This design was run with a modified .lib file in place of the original IHP SG13G2 PDK's. Gate delays, capacitances and power were changed (see the excerpt below), so these are not the results of the original IHP SG13G2. The PDK's .lef, .gds and wire RC files are unchanged.

<file path="config.mk">
export PLATFORM = ihp-sg13g2
export DESIGN_NAME = level_director
export DESIGN_NICKNAME = d
export VERILOG_FILES = /design/src/rtl/game_pkg.sv /design/src/rtl/spawn_scheduler.sv /design/src/rtl/level_director.sv
export SDC_FILE = /design/constraint.sdc
export NUM_CORES = 1
export LEC_CHECK = 0
export ABC_AREA = 1
export BUFFER_PORTS_ARGS = -buffer_cell sg13g2_buf_2
export CAP_MARGIN = 20
export CORE_MARGIN = 20
export CORE_UTILIZATION = 60
export CTS_CLUSTER_SIZE = 5
export DETAILED_ROUTE_END_ITERATION = 10
export GPL_TIMING_DRIVEN = 0
export LIB_FILES = /design/modified/sg13g2_stdcell_typ_1p20V_25C.lib
export PLACE_DENSITY = 0.87
export SLEW_MARGIN = 20
export SYNTH_ARGS = -nofsm -noshare
export SYNTH_HDL_FRONTEND = slang
export SYNTH_SLANG_ARGS = --single-unit
</file>
<file path="constraint.sdc">
create_clock -name clk -period 8.3 [get_ports clk]
set_input_delay 1.66 -clock clk [delete_from_list [all_inputs] [get_ports clk]]
set_output_delay 1.66 -clock clk [all_outputs]
set_load 0.005 [all_outputs]
</file>
<file path="src/rtl/game_pkg.sv">
// Shared types and constants for the game sequencing blocks.
package game_pkg;

  typedef enum logic [2:0] {
    ST_IDLE,
    ST_ARMED,
    ST_SPAWNING,
    ST_PLAYING,
    ST_DONE
  } level_state_t;

  localparam int DEFAULT_ENEMY_BIKES = 16;
  localparam int SCORE_W             = 16;

endpackage

</file>
<file path="src/rtl/spawn_scheduler.sv">
// Staggers one-hot enemy spawn pulses: bike 0 on start, then one bike every
// SPAWN_INTERVAL ticks until bikes_i bikes have been released.
module spawn_scheduler #(
  parameter int N              = 16,
  parameter int SPAWN_INTERVAL = 2,
  parameter int CW             = $clog2(N + 1)
) (
  input  logic          clk,
  input  logic          resetN,
  input  logic          start_i,
  input  logic          abort_i,
  input  logic          tick_i,
  input  logic [CW-1:0] bikes_i,
  output logic [N-1:0]  spawn_o,
  output logic          all_spawned_o
);

  localparam int IW = (SPAWN_INTERVAL > 1) ? $clog2(SPAWN_INTERVAL + 1) : 1;

  logic [CW-1:0] count_q, count_d;
  logic [IW-1:0] interval_q, interval_d;
  logic [N-1:0]  spawn_q, spawn_d;

  assign all_spawned_o = (count_q >= bikes_i);
  assign spawn_o       = spawn_q;

  // Next spawn count, interval and pulse; a due spawn waits one tick if the
  // previous pulse is still high so pulses are never back to back.
  always_comb begin
    count_d    = count_q;
    interval_d = interval_q;
    spawn_d    = '0;
    if (abort_i) begin
      count_d    = '0;
      interval_d = '0;
    end else if (start_i) begin
      spawn_d    = N'(1);
      count_d    = CW'(1);
      interval_d = '0;
    end else if (tick_i && !all_spawned_o) begin
      if (interval_q >= IW'(SPAWN_INTERVAL - 1)) begin
        if (spawn_q == '0) begin
          spawn_d    = N'(1) << count_q;
          count_d    = count_q + CW'(1);
          interval_d = '0;
        end
      end else begin
        interval_d = interval_q + IW'(1);
      end
    end
  end

  // Scheduler registers.
  always_ff @(posedge clk or negedge resetN) begin
    if (!resetN) begin
      count_q    <= '0;
      interval_q <= '0;
      spawn_q    <= '0;
    end else begin
      count_q    <= count_d;
      interval_q <= interval_d;
      spawn_q    <= spawn_d;
    end
  end

endmodule

</file>
<file path="src/rtl/level_director.sv">
// Per-level sequencer: level number, enemy speed, level timer, score and
// game-over flag, with staggered enemy spawns delegated to spawn_scheduler.
//
// state       | meaning
// ST_IDLE     | welcome screen / no level loaded
// ST_ARMED    | level loaded, waiting for startOfMovement
// ST_SPAWNING | play running, enemies still being released
// ST_PLAYING  | play running, all enemies released
// ST_DONE     | level ended, waiting for loadLevel or startGame
module level_director
  import game_pkg::*;
#(
  parameter int ENEMY_BIKES_COUNT = DEFAULT_ENEMY_BIKES,
  parameter int MIN_BIKES         = 4,
  parameter int MAX_LEVEL         = 9,
  parameter int SPAWN_INTERVAL    = 2,
  parameter int BASE_SPEED        = 32,
  parameter int SPEED_STEP        = 8,
  parameter int LEVEL_BONUS       = 100,
  parameter int TIME_LIMIT        = 60
) (
  input  logic                         clk,
  input  logic                         resetN,
  input  logic                         oneSec,
  input  logic                         startGame,
  input  logic                         loadLevel,
  input  logic                         startOfMovement,
  input  logic                         endLevel,
  input  logic [ENEMY_BIKES_COUNT:0]   bikersEnableVector,
  output logic [3:0]                   levelNum,
  output logic [7:0]                   enemySpeed,
  output logic [ENEMY_BIKES_COUNT-1:0] bikeSpawn,
  output logic [7:0]                   levelTime,
  output logic [15:0]                  score,
  output logic                         gameOver
);

  localparam int CW = $clog2(ENEMY_BIKES_COUNT + 1);

  level_state_t         state_q, state_d;
  logic [3:0]           level_q, level_d, level_next;
  logic [7:0]           speed_q, speed_d;
  logic [CW-1:0]        bikes_q, bikes_d;
  logic [7:0]           time_q, time_d;
  logic [SCORE_W-1:0]   score_q, score_d, score_cleared;
  logic                 over_q, over_d;
  logic                 spawn_start, spawn_abort, spawn_tick, all_spawned;
  logic                 player_alive;
  logic                 enemies_unused;
  int                   score_sum;

  function automatic logic [7:0] speed_for(input logic [3:0] lvl);
    int s;
    s = BASE_SPEED + (int'(lvl) - 1) * SPEED_STEP;
    if (s > 255) s = 255;
    return 8'(s);
  endfunction

  function automatic logic [CW-1:0] bikes_for(input logic [3:0] lvl);
    int b;
    b = MIN_BIKES + int'(lvl) - 1;
    if (b > ENEMY_BIKES_COUNT) b = ENEMY_BIKES_COUNT;
    return CW'(b);
  endfunction

  // Enemy alive bits are not needed here; only the player bit decides the outcome.
  assign enemies_unused = |bikersEnableVector[ENEMY_BIKES_COUNT-1:0];
  assign player_alive   = bikersEnableVector[ENEMY_BIKES_COUNT];
  assign level_next     = (level_q >= 4'(MAX_LEVEL)) ? 4'(MAX_LEVEL) : level_q + 4'd1;

  // Score after a cleared level: fixed bonus plus unused seconds, saturating.
  always_comb begin
    score_sum = int'(score_q) + LEVEL_BONUS;
    if (TIME_LIMIT > int'(time_q)) score_sum = score_sum + TIME_LIMIT - int'(time_q);
    score_cleared = (score_sum > (1 << SCORE_W) - 1) ? '1 : SCORE_W'(score_sum);
  end

  // Next state and counters, honouring startGame > loadLevel > endLevel >
  // startOfMovement > oneSec.
  always_comb begin
    state_d     = state_q;
    level_d     = level_q;
    speed_d     = speed_q;
    bikes_d     = bikes_q;
    time_d      = time_q;
    score_d     = score_q;
    over_d      = over_q;
    spawn_start = 1'b0;
    spawn_abort = 1'b0;
    spawn_tick  = 1'b0;
    if (startGame) begin
      state_d     = ST_IDLE;
      level_d     = '0;
      time_d      = '0;
      score_d     = '0;
      over_d      = 1'b0;
      spawn_abort = 1'b1;
    end else if (loadLevel) begin
      state_d     = ST_ARMED;
      level_d     = level_next;
      speed_d     = speed_for(level_next);
      bikes_d     = bikes_for(level_next);
      time_d      = '0;
      spawn_abort = 1'b1;
    end else if (endLevel && (state_q == ST_SPAWNING || state_q == ST_PLAYING)) begin
      state_d     = ST_DONE;
      spawn_abort = 1'b1;
      if (!player_alive) over_d = 1'b1;
      else               score_d = score_cleared;
    end else if (startOfMovement && state_q == ST_ARMED) begin
      state_d     = ST_SPAWNING;
      spawn_start = 1'b1;
    end else if (oneSec && (state_q == ST_SPAWNING || state_q == ST_PLAYING)) begin
      if (time_q != 8'hFF) time_d = time_q + 8'd1;
      spawn_tick = (state_q == ST_SPAWNING);
    end
    if (state_q == ST_SPAWNING && state_d == ST_SPAWNING && all_spawned)
      state_d = ST_PLAYING;
  end

  // State and output registers.
  always_ff @(posedge clk or negedge resetN) begin
    if (!resetN) begin
      state_q <= ST_IDLE;
      level_q <= '0;
      speed_q <= 8'(BASE_SPEED);
      bikes_q <= CW'(MIN_BIKES);
      time_q  <= '0;
      score_q <= '0;
      over_q  <= 1'b0;
    end else begin
      state_q <= state_d;
      level_q <= level_d;
      speed_q <= speed_d;
      bikes_q <= bikes_d;
      time_q  <= time_d;
      score_q <= score_d;
      over_q  <= over_d;
    end
  end

  spawn_scheduler #(
    .N              (ENEMY_BIKES_COUNT),
    .SPAWN_INTERVAL (SPAWN_INTERVAL),
    .CW             (CW)
  ) u_spawn (
    .clk           (clk),
    .resetN        (resetN),
    .start_i       (spawn_start),
    .abort_i       (spawn_abort),
    .tick_i        (spawn_tick),
    .bikes_i       (bikes_q),
    .spawn_o       (bikeSpawn),
    .all_spawned_o (all_spawned)
  );

  assign levelNum   = level_q;
  assign enemySpeed = speed_q;
  assign levelTime  = time_q;
  assign score      = score_q;
  assign gameOver   = over_q;

endmodule

</file>
<file path="ihp-sg13g2_excerpts/config.mk">
# From ihp-sg13g2/config.mk (excerpt)
# A value set with ?= is a default, which the design's own settings replace.
export DONT_USE_CELLS += \
sg13g2_lgcp_1 \
sg13g2_sighold \
sg13g2_slgcp_1 \
sg13g2_dfrbp_2
export IO_PLACER_V ?= Metal2
export IO_PLACER_H ?= Metal3
export CORE_MARGIN ?= 17.5
export PLACE_DENSITY ?= 0.65
export MIN_ROUTING_LAYER    ?= Metal2
export MAX_ROUTING_LAYER    ?= Metal5
</file>
<file path="ihp-sg13g2_excerpts/tech.lef">
# From ihp-sg13g2/lef/sg13g2_tech.lef (excerpt)
LAYER Metal1
  TYPE ROUTING ;
  DIRECTION HORIZONTAL ;
  PITCH 0.42 ;
  WIDTH 0.16 ;
END Metal1
LAYER Metal2
  TYPE ROUTING ;
  DIRECTION VERTICAL ;
  PITCH 0.48 ;
  WIDTH 0.20 ;
END Metal2
LAYER Metal3
  TYPE ROUTING ;
  DIRECTION HORIZONTAL ;
  PITCH 0.42 ;
  WIDTH 0.20 ;
END Metal3
LAYER Metal4
  TYPE ROUTING ;
  DIRECTION VERTICAL ;
  PITCH 0.48 ;
  WIDTH 0.20 ;
END Metal4
LAYER Metal5
  TYPE ROUTING ;
  DIRECTION HORIZONTAL ;
  PITCH 0.42 ;
  WIDTH 0.20 ;
END Metal5
# From ihp-sg13g2/lef/sg13g2_stdcell.lef (excerpt)
SITE CoreSite
  CLASS CORE ;
  SIZE 0.48 BY 3.78 ;
END CoreSite
</file>
<file path="ihp-sg13g2_excerpts/setRC.tcl">
# From ihp-sg13g2/setRC.tcl (excerpt)
# Resistance in kohm and capacitance in pF, per um of wire. Final timing uses extracted values instead.
set_layer_rc -layer Metal2 -resistance 2.53519E-03 -capacitance 1.69121E-04
set_layer_rc -layer Metal3 -resistance 1.54329E-03 -capacitance 1.82832E-04
set_layer_rc -layer Metal4 -resistance 6.31424E-04 -capacitance 1.66454E-04
set_layer_rc -layer Metal5 -resistance 6.84051E-04 -capacitance 8.57431E-05
set_wire_rc -signal -resistance 2.07259E-03 -capacitance 1.73072E-04
set_wire_rc -clock -resistance 2.48603E-03 -capacitance 1.44812E-04
</file>
<file path="ihp-sg13g2_excerpts/modified/cells.lib">
/* modified .lib: these are not the original PDK's values */
/* Excerpt of the modified library that the flow read. Cells: for some kinds of gate, the type with
   the most total area after synthesis (run 1). It also covers part of the worst setup path after
   synthesis (run 1). Delay tables are given for some arcs of that path, cut to the rows and columns
   near its slews and loads. Where several tables fit an arc's edges, the slowest sets its delay;
   tables that set no delay on this path are left out. The other tables are samples, cut to their
   first index points. Everything else is left out. */
/* /design/modified/sg13g2_stdcell_typ_1p20V_25C.lib (modified) */
library (sg13g2_stdcell_typ_1p20V_25C) {
  delay_model : table_lookup;
  capacitive_load_unit (1,pf);
  leakage_power_unit : "1pW";
  time_unit : "1ns";
  voltage_unit : "1V";
  nom_voltage : 1.2;
  power_lut_template (POWER_7x7ds1) {
    variable_1 : input_transition_time;
    variable_2 : total_output_net_capacitance;
  }
  lu_table_template (TIMING_DELAY_7x7ds1) {
    variable_1 : input_net_transition;
    variable_2 : total_output_net_capacitance;
  }
  power_lut_template (passive_POWER_7x1ds1) {
    variable_1 : input_transition_time;
  }
  cell (sg13g2_a21oi_1) {
    area : 9.072;
    cell_leakage_power : 74.41;
    pin (Y) {
      direction : "output";
      function : "!((A1*A2)+B1)";
      timing () {
        related_pin : "A1";
        timing_sense : negative_unate;
        timing_type : combinational;
        cell_rise (TIMING_DELAY_7x7ds1) {
          index_1 ("0.0186, 0.0966, 0.174");
          index_2 ("0.001, 0.0234");
          values ( \
            "0.0539467, 0.205508", \
            "0.083545, 0.242836", \
            "0.0997471, 0.27422" \
          );
        }
      }
    }
    pin (A1) {
      direction : "input";
      capacitance : 0.00213988;
    }
    pin (A2) {
      direction : "input";
      capacitance : 0.00216514;
    }
    pin (B1) {
      direction : "input";
      capacitance : 0.00204359;
    }
  }
  cell (sg13g2_and2_1) {
    area : 9.072;
    cell_leakage_power : 93.5748;
    pin (X) {
      direction : "output";
      function : "(A*B)";
      timing () {
        related_pin : "A";
        timing_sense : positive_unate;
        timing_type : combinational;
        cell_rise (TIMING_DELAY_7x7ds1) {
          index_1 ("0.0186, 0.0966, 0.174");
          index_2 ("0.001, 0.0234");
          values ( \
            "0.117347, 0.239095", \
            "0.174322, 0.297794", \
            "0.211711, 0.336645" \
          );
        }
      }
    }
    pin (A) {
      direction : "input";
      capacitance : 0.00261884;
    }
    pin (B) {
      direction : "input";
      capacitance : 0.0026122;
    }
  }
  cell (sg13g2_buf_1) {
    area : 7.2576;
    cell_leakage_power : 66.1902;
    pin (X) {
      direction : "output";
      function : "A";
      timing () {
        related_pin : "A";
        timing_sense : positive_unate;
        timing_type : combinational;
        cell_fall (TIMING_DELAY_7x7ds1) {
          index_1 ("0.0186, 0.0966");
          index_2 ("0.001, 0.0234");
          values ( \
            "0.0853712, 0.174783", \
            "0.13848, 0.23026" \
          );
        }
      }
    }
    pin (A) {
      direction : "input";
      capacitance : 0.00156174;
    }
  }
  cell (sg13g2_dfrbpq_1) {
    area : 48.9888;
    cell_leakage_power : 306.31;
    pin (Q) {
      direction : "output";
      function : "IQ";
      timing () {
        related_pin : "CLK";
        timing_sense : non_unate;
        timing_type : rising_edge;
        cell_rise (TIMING_DELAY_7x7ds1) {
          index_1 ("0.0186, 0.0966, 0.174");
          index_2 ("0.001, 0.0234");
          values ( \
            "0.303245, 0.429819", \
            "0.376133, 0.503822", \
            "0.425931, 0.553385" \
          );
        }
      }
    }
    pin (CLK) {
      direction : "input";
      capacitance : 0.00254811;
      internal_power () {
        rise_power (passive_POWER_7x1ds1) {
          index_1 ("0.0186, 0.0966");
          values ( \
            "0.0164597, 0.0158841" \
          );
        }
      }
    }
    pin (D) {
      direction : "input";
      capacitance : 0.00130605;
    }
    pin (RESET_B) {
      direction : "input";
      capacitance : 0.00467973;
    }
    ff (IQ,IQN) {
      clear : "RESET_B'";
      clocked_on : "CLK";
      next_state : "D";
    }
  }
  cell (sg13g2_inv_1) {
    area : 5.4432;
    cell_leakage_power : 61.1131;
    pin (Y) {
      direction : "output";
      function : "!(A)";
      timing () {
        related_pin : "A";
        timing_sense : negative_unate;
        timing_type : combinational;
        cell_fall (TIMING_DELAY_7x7ds1) {
          index_1 ("0.174, 0.3294");
          index_2 ("0.0234, 0.039");
          values ( \
            "0.220248, 0.284449", \
            "0.294118, 0.376939" \
          );
        }
      }
      internal_power () {
        related_pin : "A";
        rise_power (POWER_7x7ds1) {
          index_1 ("0.0186, 0.0966, 0.174");
          index_2 ("0.001, 0.0234");
          values ( \
            "0.00238384, 0.00306547", \
            "0.00238313, 0.00268603", \
            "0.0026712, 0.00259859" \
          );
        }
      }
    }
    pin (A) {
      direction : "input";
      capacitance : 0.00194987;
    }
  }
  cell (sg13g2_nand2_1) {
    area : 7.2576;
    cell_leakage_power : 85.3079;
    pin (Y) {
      direction : "output";
      function : "!(A*B)";
      internal_power () {
        related_pin : "B";
        rise_power (POWER_7x7ds1) {
          index_1 ("0.0186, 0.0966, 0.174");
          index_2 ("0.001, 0.0234, 0.039");
          values ( \
            "0.00237851, 0.00255841, 0.00252831", \
            "0.00219249, 0.00239242, 0.00239876", \
            "0.00233435, 0.00231723, 0.00236247" \
          );
        }
      }
    }
    pin (A) {
      direction : "input";
      capacitance : 0.00196243;
    }
    pin (B) {
      direction : "input";
      capacitance : 0.00202512;
    }
  }
  cell (sg13g2_nand3_1) {
    area : 9.072;
    pin (Y) {
      direction : "output";
      function : "!(A*B*C)";
      timing () {
        related_pin : "C";
        timing_sense : negative_unate;
        timing_type : combinational;
        cell_fall (TIMING_DELAY_7x7ds1) {
          index_1 ("0.0966, 0.174, 0.3294, 0.6408");
          index_2 ("0.001, 0.0234, 0.039");
          values ( \
            "0.101129, 0.272991, 0.386973", \
            "0.121865, 0.305223, 0.420707", \
            "0.150364, 0.360423, 0.48256", \
            "0.187549, 0.451851, 0.588563" \
          );
        }
      }
    }
    pin (A) {
      direction : "input";
      capacitance : 0.00195824;
    }
    pin (B) {
      direction : "input";
      capacitance : 0.00204645;
    }
    pin (C) {
      direction : "input";
      capacitance : 0.00202584;
    }
  }
  cell (sg13g2_nor3_1) {
    area : 9.072;
    cell_leakage_power : 74.1656;
    pin (Y) {
      direction : "output";
      function : "!(A+B+C)";
      timing () {
        related_pin : "B";
        timing_sense : negative_unate;
        timing_type : combinational;
        cell_rise (TIMING_DELAY_7x7ds1) {
          index_1 ("0.0966, 0.174");
          index_2 ("0.001, 0.0234, 0.039");
          values ( \
            "0.174634, 0.540998, 0.789207", \
            "0.203486, 0.588491, 0.836846" \
          );
        }
      }
      timing () {
        related_pin : "C";
        timing_sense : negative_unate;
        timing_type : combinational;
        cell_rise (TIMING_DELAY_7x7ds1) {
          index_1 ("0.0186, 0.0966");
          index_2 ("0.001, 0.0234, 0.039");
          values ( \
            "0.0994957, 0.463184, 0.710456", \
            "0.14467, 0.516429, 0.764671" \
          );
        }
      }
    }
    pin (A) {
      direction : "input";
      capacitance : 0.00292065;
    }
    pin (B) {
      direction : "input";
      capacitance : 0.00293159;
    }
    pin (C) {
      direction : "input";
      capacitance : 0.0028118;
    }
  }
  cell (sg13g2_o21ai_1) {
    area : 9.072;
    cell_leakage_power : 89.9144;
    pin (Y) {
      direction : "output";
      function : "!((A1+A2)*B1)";
      timing () {
        related_pin : "B1";
        timing_sense : negative_unate;
        timing_type : combinational;
        when : "(!A1 * A2)";
        cell_rise (TIMING_DELAY_7x7ds1) {
          index_1 ("0.0186, 0.0966, 0.174");
          index_2 ("0.001, 0.0234");
          values ( \
            "0.0453455, 0.179683", \
            "0.0864862, 0.254753", \
            "0.108146, 0.317368" \
          );
        }
      }
    }
    pin (A1) {
      direction : "input";
      capacitance : 0.00273096;
    }
    pin (A2) {
      direction : "input";
      capacitance : 0.00270589;
    }
    pin (B1) {
      direction : "input";
      capacitance : 0.0025998;
    }
  }
  cell (sg13g2_or4_1) {
    area : 14.5152;
    cell_leakage_power : 74.4654;
    pin (X) {
      direction : "output";
      function : "(A+B+C+D)";
      timing () {
        related_pin : "A";
        timing_sense : positive_unate;
        timing_type : combinational;
        cell_rise (TIMING_DELAY_7x7ds1) {
          index_1 ("0.0186, 0.0966, 0.174");
          index_2 ("0.001, 0.0234");
          values ( \
            "0.087815, 0.178348", \
            "0.143819, 0.234153", \
            "0.182519, 0.274459" \
          );
        }
      }
    }
    pin (A) {
      direction : "input";
      capacitance : 0.00188913;
    }
    pin (B) {
      direction : "input";
      capacitance : 0.00182292;
    }
    pin (C) {
      direction : "input";
      capacitance : 0.001799;
    }
    pin (D) {
      direction : "input";
      capacitance : 0.00173907;
    }
  }
  cell (sg13g2_tielo) {
    area : 7.2576;
    cell_leakage_power : 39.9151;
    pin (L_LO) {
      direction : "output";
      function : "0";
    }
  }
  cell (sg13g2_xnor2_1) {
    area : 14.5152;
    cell_leakage_power : 222.034;
    pin (Y) {
      direction : "output";
      function : "!(A^B)";
      timing () {
        related_pin : "A";
        timing_sense : non_unate;
        timing_type : combinational;
        cell_rise (TIMING_DELAY_7x7ds1) {
          index_1 ("0.0186, 0.0966, 0.174");
          index_2 ("0.001, 0.0234");
          values ( \
            "0.0728908, 0.249796", \
            "0.109797, 0.292901", \
            "0.132723, 0.330132" \
          );
        }
      }
    }
    pin (A) {
      direction : "input";
      capacitance : 0.00444121;
    }
    pin (B) {
      direction : "input";
      capacitance : 0.00401976;
    }
  }
}
</file>
(results with the modified .lib)
Cells and area after synthesis (run 1), for the excerpt's cell types.
Cells by type: dfrbpq_1 (count 58, area 2841.4 µm²); nand2_1 (count 119, area 863.7 µm²); inv_1 (count 82, area 446.3 µm²); nand3_1 (count 44, area 399.2 µm²); a21oi_1 (count 42, area 381.0 µm²); xnor2_1 (count 18, area 261.3 µm²); o21ai_1 (count 23, area 208.7 µm²); buf_1 (count 19, area 137.9 µm²); nor3_1 (count 10, area 90.7 µm²); or4_1 (count 2, area 29.0 µm²); and2_1 (count 2, area 18.1 µm²); tielo (count 1, area 7.3 µm²); other types (18) (count 107, area 1172.0 µm²); total (count 527, area 6856.5 µm²).

Slew, load and delay along the worst setup path after synthesis (run 1). OpenSTA, ideal clock, no wires.

Path type: in2reg. Arrival at the input port: 1.6600 ns.

Arc by arc: buf_1 (timing arc A->X, edges fall->fall, input transition 0.0000 ns, load 0.0122 pF, arc delay 0.1170 ns); nor2_2 (timing arc B->Y, edges fall->rise, input transition 0.0755 ns, load 0.0182 pF, arc delay 0.1919 ns); inv_1 (timing arc A->Y, edges rise->fall, input transition 0.1788 ns, load 0.0256 pF, arc delay 0.2314 ns); nor3_1 (timing arc B->Y, edges fall->rise, input transition 0.1676 ns, load 0.0048 pF, arc delay 0.2658 ns); nand3_1 (timing arc C->Y, edges rise->fall, input transition 0.2067 ns, load 0.0015 pF, arc delay 0.1324 ns); buf_1 (timing arc A->X, edges fall->fall, input transition 0.0665 ns, load 0.0104 pF, arc delay 0.1560 ns); nor3_1 (timing arc C->Y, edges fall->rise, input transition 0.0694 ns, load 0.0160 pF, arc delay 0.3758 ns); nand2b_1 (timing arc B->Y, edges rise->fall, input transition 0.4289 ns, load 0.0025 pF, arc delay 0.1388 ns); o21ai_1 (timing arc B1->Y, edges fall->rise, input transition 0.0934 ns, load 0.0013 pF, arc delay 0.0870 ns).

Arrival time: 3.3563 ns. Data required time: 8.0169 ns. Slack: 4.6606 ns.

(results with the modified .lib)
==> impl_summary.log, run 1 <==
[metrics] number of levels the H-tree was split into: 4
[metrics] pin count of the biggest net entering global routing: 17
[metrics] top-area cell type share of the netlist area: 41.4%
[metrics] Max-Slew Margin vs Limit: 69.5%
[metrics] post-detailed-routing wire length: roughly 14000 um
[metrics] Final Cell Area: between 8000 and 9000 um2
[metrics] post-synthesis instance area: between 6000 and 7000 um2
[metrics] average instance area after synthesis: 13.0 um2
[metrics] Starting Density: 63.0%
[metrics] number of max-fanout violations in the final report: 1
[metrics] I/O pin count: 77
[metrics] cell occurring most often along the worst timing path: buf_1
[metrics] final net count: 648
[metrics] minimum clock period after layout: just over 4 ns
[metrics] run status: finished, violations left
[metrics] synth warn: 1
[metrics] fraction of final layout cells sized beyond drive strength 1: 21.3%
[metrics] cell type with the highest aggregate area in the netlist: dfrbpq_1
[metrics] Total Negative Setup Slacks: 0 ns
[metrics] First DRT Iteration DRCs: ~210
[metrics] Remaining Overflow, GRT: 0
[metrics] total length of routed Metal4 wires: 991 um
[metrics] XOR/XNOR share of the synthesized area: under 10%
[metrics] Min Hold Slack: around 0.54 ns
[metrics] number of register bits inferred by synthesis: just under 60
[metrics] hold violation total from the final report: 0
[metrics] first-pass GRT wire length: 22200 um
[metrics] Core Rows: 27
[metrics] final core occ: 73.6%
[metrics] DR pass1 iterations: 4
[metrics] DR WL Metal3: 5120 um
[metrics] arrival time worst endpoint: roughly 4.4 ns
[metrics] internal power: 0.000746 W
[metrics] die outline area: 21600 um2
[metrics] Critical Path Sink: u_spawn.spawn_o[10]
[metrics] setup slack after placement: 3.74 ns
[metrics] critical path startpoint: startGame
[metrics] vias after detailed routing: 3646
[metrics] Clock Path Buffers: 2
[metrics] via-per-instance ratio: 5.81
[metrics] period utilisation layout: 50.0%
[metrics] share of the synthesized area in compound gates (AO/OA/AOI/OAI): 9.66%
[metrics] vias in the first global route: 3549
[metrics] top post-synthesis cells by area: dfrbpq_1, nand2_1, inv_1
[metrics] synthesized instance count: around 530
[metrics] kind of end point of the critical path: flop
[metrics] cell with the largest stage delay on the worst path: nor3_1
[metrics] transition at the pin with the smallest max-transition slack: 0.766 ns
[metrics] number of antenna violations at the first check in global routing: 0
[metrics] clock slew seen by the registers of the worst setup and hold paths: ~0.05 ns
[metrics] WS Path Type: input pin to flop
[metrics] signed area change from the synthesized netlist to the final layout: 16.7%
[metrics] maximum clock skew at final layout: 0.00620 ns
[metrics] Pleak: 170 nW
[metrics] final routed wire length divided by cell count: 21.6 um
[metrics] count of unresolved DRC violations after routing: 0
[metrics] startpoint type of the worst setup path: input pin
[metrics] most common cell after layout, fill and taps aside: nand2_1
[metrics] violated checks: fanout limit
[metrics] global placer's final weighted congestion: slightly above 0.5
[metrics] Clock Power Share: between 20% and 30%
[metrics] n_diodes: 0
[metrics] cell chain of the critical path: buf_1, nor2_2, inv_1, buf_1, nor3_1, nand3_1, buf_1, nor3_1, nand4_1, inv_1
[metrics] peak per-stage delay on the critical path: 0.66 ns
[metrics] most used cells in the layout excluding fill and tap cells: nand2_1, inv_1, dfrbpq_1
[metrics] WL Metal2: 7390 um
[metrics] # setup viols final: 0
[metrics] count of filler cells inserted in the layout: between 400 and 500
[metrics] die outline height: 147 um
[metrics] endpoint of the worst register-to-register path: score[13]
[metrics] Post-CTS Hold Buffers: 0
[metrics] worst reg2reg path depth: 24
[metrics] count of different cell masters after synthesis: 30
[metrics] root buffer selected by CTS: buf_4
[metrics] net switching power: 0.0000863 W
[metrics] number of sinks on the clock net: 58
[metrics] setup repair after global routing missed its margin: no
[metrics] main combinational cell family by area after synthesis: simple AND/OR/NAND/NOR gates
[metrics] clock tree from TritonCTS: done
[metrics] Floorplan Core Area: approximately 11000 um2
[metrics] fraction of power spent switching nets: between 10% and 20%
[metrics] I/O Buffers: 55
[metrics] maximum clock frequency: 241 MHz
[metrics] critical register-to-register path startpoint: score[2]
[metrics] worst vdd ir: 0.962 mV
[metrics] horizontal extent of the die: 147 um
[metrics] total of cells resized after clock tree synthesis: 0
[metrics] post-synthesis sequential area ratio: 41.4%
[metrics] Num CTS Buffers: 17
[metrics] mux contribution to synthesized area: 0%
[metrics] Clk Latency, worst-skew pair: 0.50 ns
[metrics] total of max-cap violations: 0
[metrics] part of the power in registers: roughly two thirds
[metrics] antenna viol nets, final: 0
[metrics] flop-to-flop setup slack: around 4.5 ns
[metrics] Worst Path Required: 8.54 ns
[metrics] Post-Place Cell Area: 7520 um2
[metrics] gr usage total: ~8.9%
[metrics] areal power density over the cells: around 100 nW/um2
[metrics] Worst Hold Class: flop to flop
[metrics] tap cells: 0
[metrics] Max FO, Critical Path: 8
[metrics] Post-CTS Setup Bufs: 0
[metrics] final count of pins violating max slew: 0
[metrics] post-synthesis simple-gate area fraction: 34.1%
[metrics] Detailed Place HPWL: between 10000 and 15000 um
[metrics] combinational fraction of design power: between 3 and 4%
[metrics] min setup slack post-route: 4.15 ns
## metrics by stage
step	cells	total power [W]
detailed placement	605	0.000603
global placement	586	0.000601
finish	628	0.000832
floorplan	531	0.000591
CTS	628	0.000837
global route	628	0.000852
## worst min path at each step
stage                            endpoint  slack [ns]                   from  cells after the start
floorplan           u_spawn.interval_q[0]        0.47  u_spawn.interval_q[0]                      2
global placement    u_spawn.interval_q[0]        0.50  u_spawn.interval_q[0]                      2
detailed placement               score[0]        0.52               score[0]                      2
CTS                              score[0]        0.55               score[0]                      2
global route        u_spawn.interval_q[0]        0.58  u_spawn.interval_q[0]                      2
finish                           gameOver        0.54               gameOver                      2
## sequential cells by signal, summed over array words and instances, names as in the netlist
name	count
state_q	3
u_spawn.spawn_o	16
u_spawn.count_q	5
levelNum	4
enemySpeed	4
levelTime	8
u_spawn.interval_q	1
gameOver	1
score	16
## worst max-delay path: cells and delay by family
family | cells | cell delay, ns
AND/OR/NAND/NOR | 5 | 1.79
buffers and inverters | 5 | 0.95
## cells in the mapped netlist, drive strengths merged
cell / count
nand2: 159
a221oi: 1
tielo: 1
o21ai: 23
xor2: 1
nand4: 10
nand3b: 2
nor4: 1
xnor2: 18
or2: 2
and2: 2
dfrbpq: 58
nor2: 14
or4: 2
nor2b: 5
inv: 86
nand2b: 17
buf: 24
a22oi: 3
nand3: 44
nor3: 10
a21o: 2
a21oi: 42
## power groups by stage
stage | combinational, W | clock, W | sequential [W]
3_3_place_gp | 0.0000231 | 0 | 0.000578
6_report | 0.0000258 | 0.000239 | 0.000568
4_1_cts | 0.0000259 | 0.000243 | 0.000568
5_1_grt | 0.0000291 | 0.000256 | 0.000567
3_5_place_dp | 0.0000257 | 0 | 0.000577
2_1_floorplan | 0.0000134 | 0 | 0.000577
## cells by family after synthesis
| kind of cell | count (synthesis) |
|---|---|
| AND/OR/NAND/NOR | 268 |
| buffers and inverters | 110 |
| AO/OA/AOI/OAI | 71 |
| flip-flops | 58 |
| XOR/XNOR | 19 |
| other | 1 |
## final cells by class
| type | count | area (um2) | share of cell area, % |
|---|---|---|---|
| Multi-Input combinational cell | 358 | 3270 | 40.9 |
| Timing Repair Buffer | 74 | 637 | 7.96 |
| Buffer | 24 | 259 | 3.24 |
| Tie cell | 5 | 36.3 | 0.454 |
| Sequential cell | 58 | 2840 | 35.5 |
| Clock buffer | 23 | 479 | 5.99 |
| Inverter | 86 | 475 | 5.94 |
## routing by layer
metal | global-route usage [%] | part of all wire [%] | vias up
Metal5 | 0 | 0.39 | -
Metal1 | - | - | 1894
Metal2 | 24.9 | 54 | 1590
Metal3 | 12.2 | 38 | 157
Metal4 | 0.236 | 7.3 | 5
No activity file was read; power rests on OpenSTA's default activity.
==> run 2, diff against run 1 <==
Settings changed: CORE_UTILIZATION 60 to 56, PLACE_DENSITY 0.87 to 0.81.
Clock period 8.3 ns to 4.04 ns, I/O delays scaled along.
(results with the modified .lib)
==> run 2 against run 1 <==
Effect of this change: the flow still finishes with violations (fanout limit); register-to-register slack lost 4.1 ns; largest cell class unchanged; clock-buffer cell count stayed put; via count fell by 0.58%; routed wire length decreased by 1.6%; die area rose by 5.2%.
==> impl_summary.log, run 2 (synthesized netlist as in run 1, its figures left out) <==
[metrics] period utilisation layout: 89.6%
[metrics] signed area change from the synthesized netlist to the final layout: 17.0%
[metrics] First DRT Iteration DRCs: 151
[metrics] run status: finished, violations left
[metrics] internal power: 0.00153 W
[metrics] clock slew seen by the registers of the worst setup and hold paths: roughly 0.050 ns
[metrics] Num CTS Buffers: 17
[metrics] part of the power in registers: 67.7%
[metrics] critical register-to-register path startpoint: score[2]
[metrics] cell with the largest stage delay on the worst path: o21ai_1
[metrics] Critical Path Sink: score[13]
[metrics] Post-CTS Hold Buffers: 0
[metrics] area taken by multi-input logic gates: 3270 um2
[metrics] worst reg2reg path depth: 24
[metrics] cell occurring most often along the worst timing path: nand2_2
[metrics] I/O pin count: 77
[metrics] die outline area: 22700 um2
[metrics] Final Cell Area: 8030 um2
[metrics] fraction of final layout cells sized beyond drive strength 1: around a fifth
[metrics] Total Power: around 0.0017 W
[metrics] antenna viol nets, final: 0
[metrics] total of max-cap violations: 0
[metrics] number of max-fanout violations in the final report: 1
[metrics] Total Negative Setup Slacks: 0 ns
[metrics] endpoint of the worst register-to-register path: score[13]
[metrics] instance count along the most critical hold path: 2
[metrics] root buffer selected by CTS: buf_4
[metrics] Remaining Overflow, GRT: 0
[metrics] violated checks: fanout limit
[metrics] Pleak: 202 nW
[metrics] areal power density over the cells: about 210 nW/um2
[metrics] fraction of power spent switching nets: 11.0%
[metrics] horizontal extent of the die: between 150 and 200 um
[metrics] most used cells in the layout excluding fill and tap cells: nand2_1, inv_1, dfrbpq_1
[metrics] pin count of the biggest net entering global routing: 17
[metrics] via-per-instance ratio: 5.74
[metrics] Clock Power Share: about 29%
[metrics] Worst Hold Class: flop to flop
[metrics] # setup viols final: 0
[metrics] Clock Path Buffers: 2
[metrics] post-detailed-routing wire length: about 13000 um
[metrics] Core Rows: 28
[metrics] critical path startpoint: score[2]
[metrics] worst vdd ir: between 3 and 4 mV
[metrics] number of antenna violations at the first check in global routing: 0
[metrics] DR pass1 iterations: 4
[metrics] global placer's final weighted congestion: 0.524
[metrics] vias after detailed routing: 3625
[metrics] peak per-stage delay on the critical path: 0.41 ns
[metrics] Max-Slew Margin vs Limit: between 70% and 80%
[metrics] arrival time worst endpoint: between 3 and 4 ns
[metrics] die outline height: between 150 and 200 um
[metrics] first-pass GRT wire length: about 22000 um
[metrics] kind of end point of the critical path: flop
[metrics] Detailed Place HPWL: ~10000 um
[metrics] Post-Place Cell Area: 7530 um2
[metrics] combinational fraction of design power: 3.1%
[metrics] WS Path Type: flop to flop
[metrics] maximum clock skew at final layout: 0.00630 ns
[metrics] I/O Buffers: between 50 and 60
[metrics] final routed wire length divided by cell count: 21.1 um
[metrics] maximum clock frequency: 276 MHz
[metrics] startpoint type of the worst setup path: flop
[metrics] transition at the pin with the smallest max-transition slack: ~0.67 ns
[metrics] most common cell after layout, fill and taps aside: nand2_1
[metrics] FF+latch area: approximately 2800 um2
[metrics] count of filler cells inserted in the layout: between 500 and 600
[metrics] count of unresolved DRC violations after routing: 0
[metrics] gr usage total: 8.46%
[metrics] Starting Density: 58.7%
[metrics] number of levels the H-tree was split into: 4
[metrics] min setup slack post-route: 0.421 ns
[metrics] final count of pins violating max slew: 0
[metrics] Clk Latency, worst-skew pair: 0.50 ns
[metrics] clock tree from TritonCTS: done
[metrics] Max FO, Critical Path: 8
[metrics] setup repair after global routing missed its margin: no
[metrics] vias in the first global route: 3589
[metrics] hold violation total from the final report: 0
[metrics] Placed Instances: 606
[metrics] final net count: 651
[metrics] minimum clock period after layout: around 3.6 ns
[metrics] Floorplan Core Area: about 12000 um2
[metrics] net switching power: 0.000190 W
[metrics] Worst Path Required: 4.31 ns
[metrics] n_diodes: 0
[metrics] number of sinks on the clock net: 58
[metrics] number of cells in the finished layout apart from fillers: 631
[metrics] cell chain of the critical path: buf_8, nand3_1, nand2_2, inv_2, nand2b_2, nand2_2, inv_2, nand3_1, buf_4, nor2_2, xnor2_1, o21ai_1, nor2b_1, nand2_1, nand2_2, nand2_2, nand2_2, nand2b_2, buf_8, buf_16, buf_2, nand2_2, nand2_2, nand2_2
[metrics] setup slack after placement: slightly below 0.4 ns
[metrics] flop-to-flop setup slack: between 0.4 and 0.5 ns
[metrics] tap cells: 0
==> run 2: cell types whose count changed in the layout (fill, tap and decap cells not counted), sizes merged <==
cell,before,now
buf,121,124
==> run 2: layout make-up <==
type / count / share of cell area, %
Buffer: 24 / 3.23
Clock buffer: 23 / 5.97
Inverter: 86 / 5.92
Multi-Input combinational cell: 358 / 40.8
Sequential cell: 58 / 35.4
Tie cell: 5 / 0.452
Timing Repair Buffer: 77 / 8.23
==> run 2: how the worst min path moves through the flow <==
stage                                startpoint               endpoint  slack, ns
final                                  gameOver               gameOver       0.55
after global routing                  startGame               gameOver       0.54
after CTS                             startGame               gameOver       0.55
after detailed placement               gameOver               gameOver       0.52
after global placement                 gameOver               gameOver       0.50
after floorplan           u_spawn.interval_q[0]  u_spawn.interval_q[0]       0.47
==> run 2: per-layer routing <==
metal   up-vias  global-route usage, %  routed length, um
Metal1     1900                      -                  -
Metal5        -                      0                  0
Metal3      103                   13.8               6060
Metal4        0                      0                547
Metal2     1622                   20.8               6720
==> run 2: critical path: cells and delay by family (launching register included) <==
kind | cells | cell delay [ns]
compound gates | 1 | 0.41
flops | 1 | 0.39
buf+inv | 7 | 0.95
xor+xnor | 1 | 0.22
simple gates | 15 | 1.44
==> run 2: what timing repair did <==
| action | in CTS | in global routing |
|---|---|---|
| resized for setup | 0 | 1 |
| setup buffers | 0 | 2 |
| setup endpoints to repair | 0 | 8 |
==> run 2: through the flow <==
step                      hold slack, ns  utilization (%)
after CTS                          0.551             68.5
after floorplan                    0.471                -
after global placement             0.504             63.2
final                              0.549             68.7
after global routing               0.543             68.7
after detailed placement           0.524             64.4
==> run 2: power groups by stage <==
stage	combinational, W	sequential [W]	clock [W]
2_1_floorplan	0.0000275	0.00119	0
3_3_place_gp	0.0000475	0.00119	0
3_5_place_dp	0.0000529	0.00119	0
4_1_cts	0.0000537	0.00117	0.000515
5_1_grt	0.0000600	0.00116	0.000541
6_report	0.0000534	0.00117	0.000503
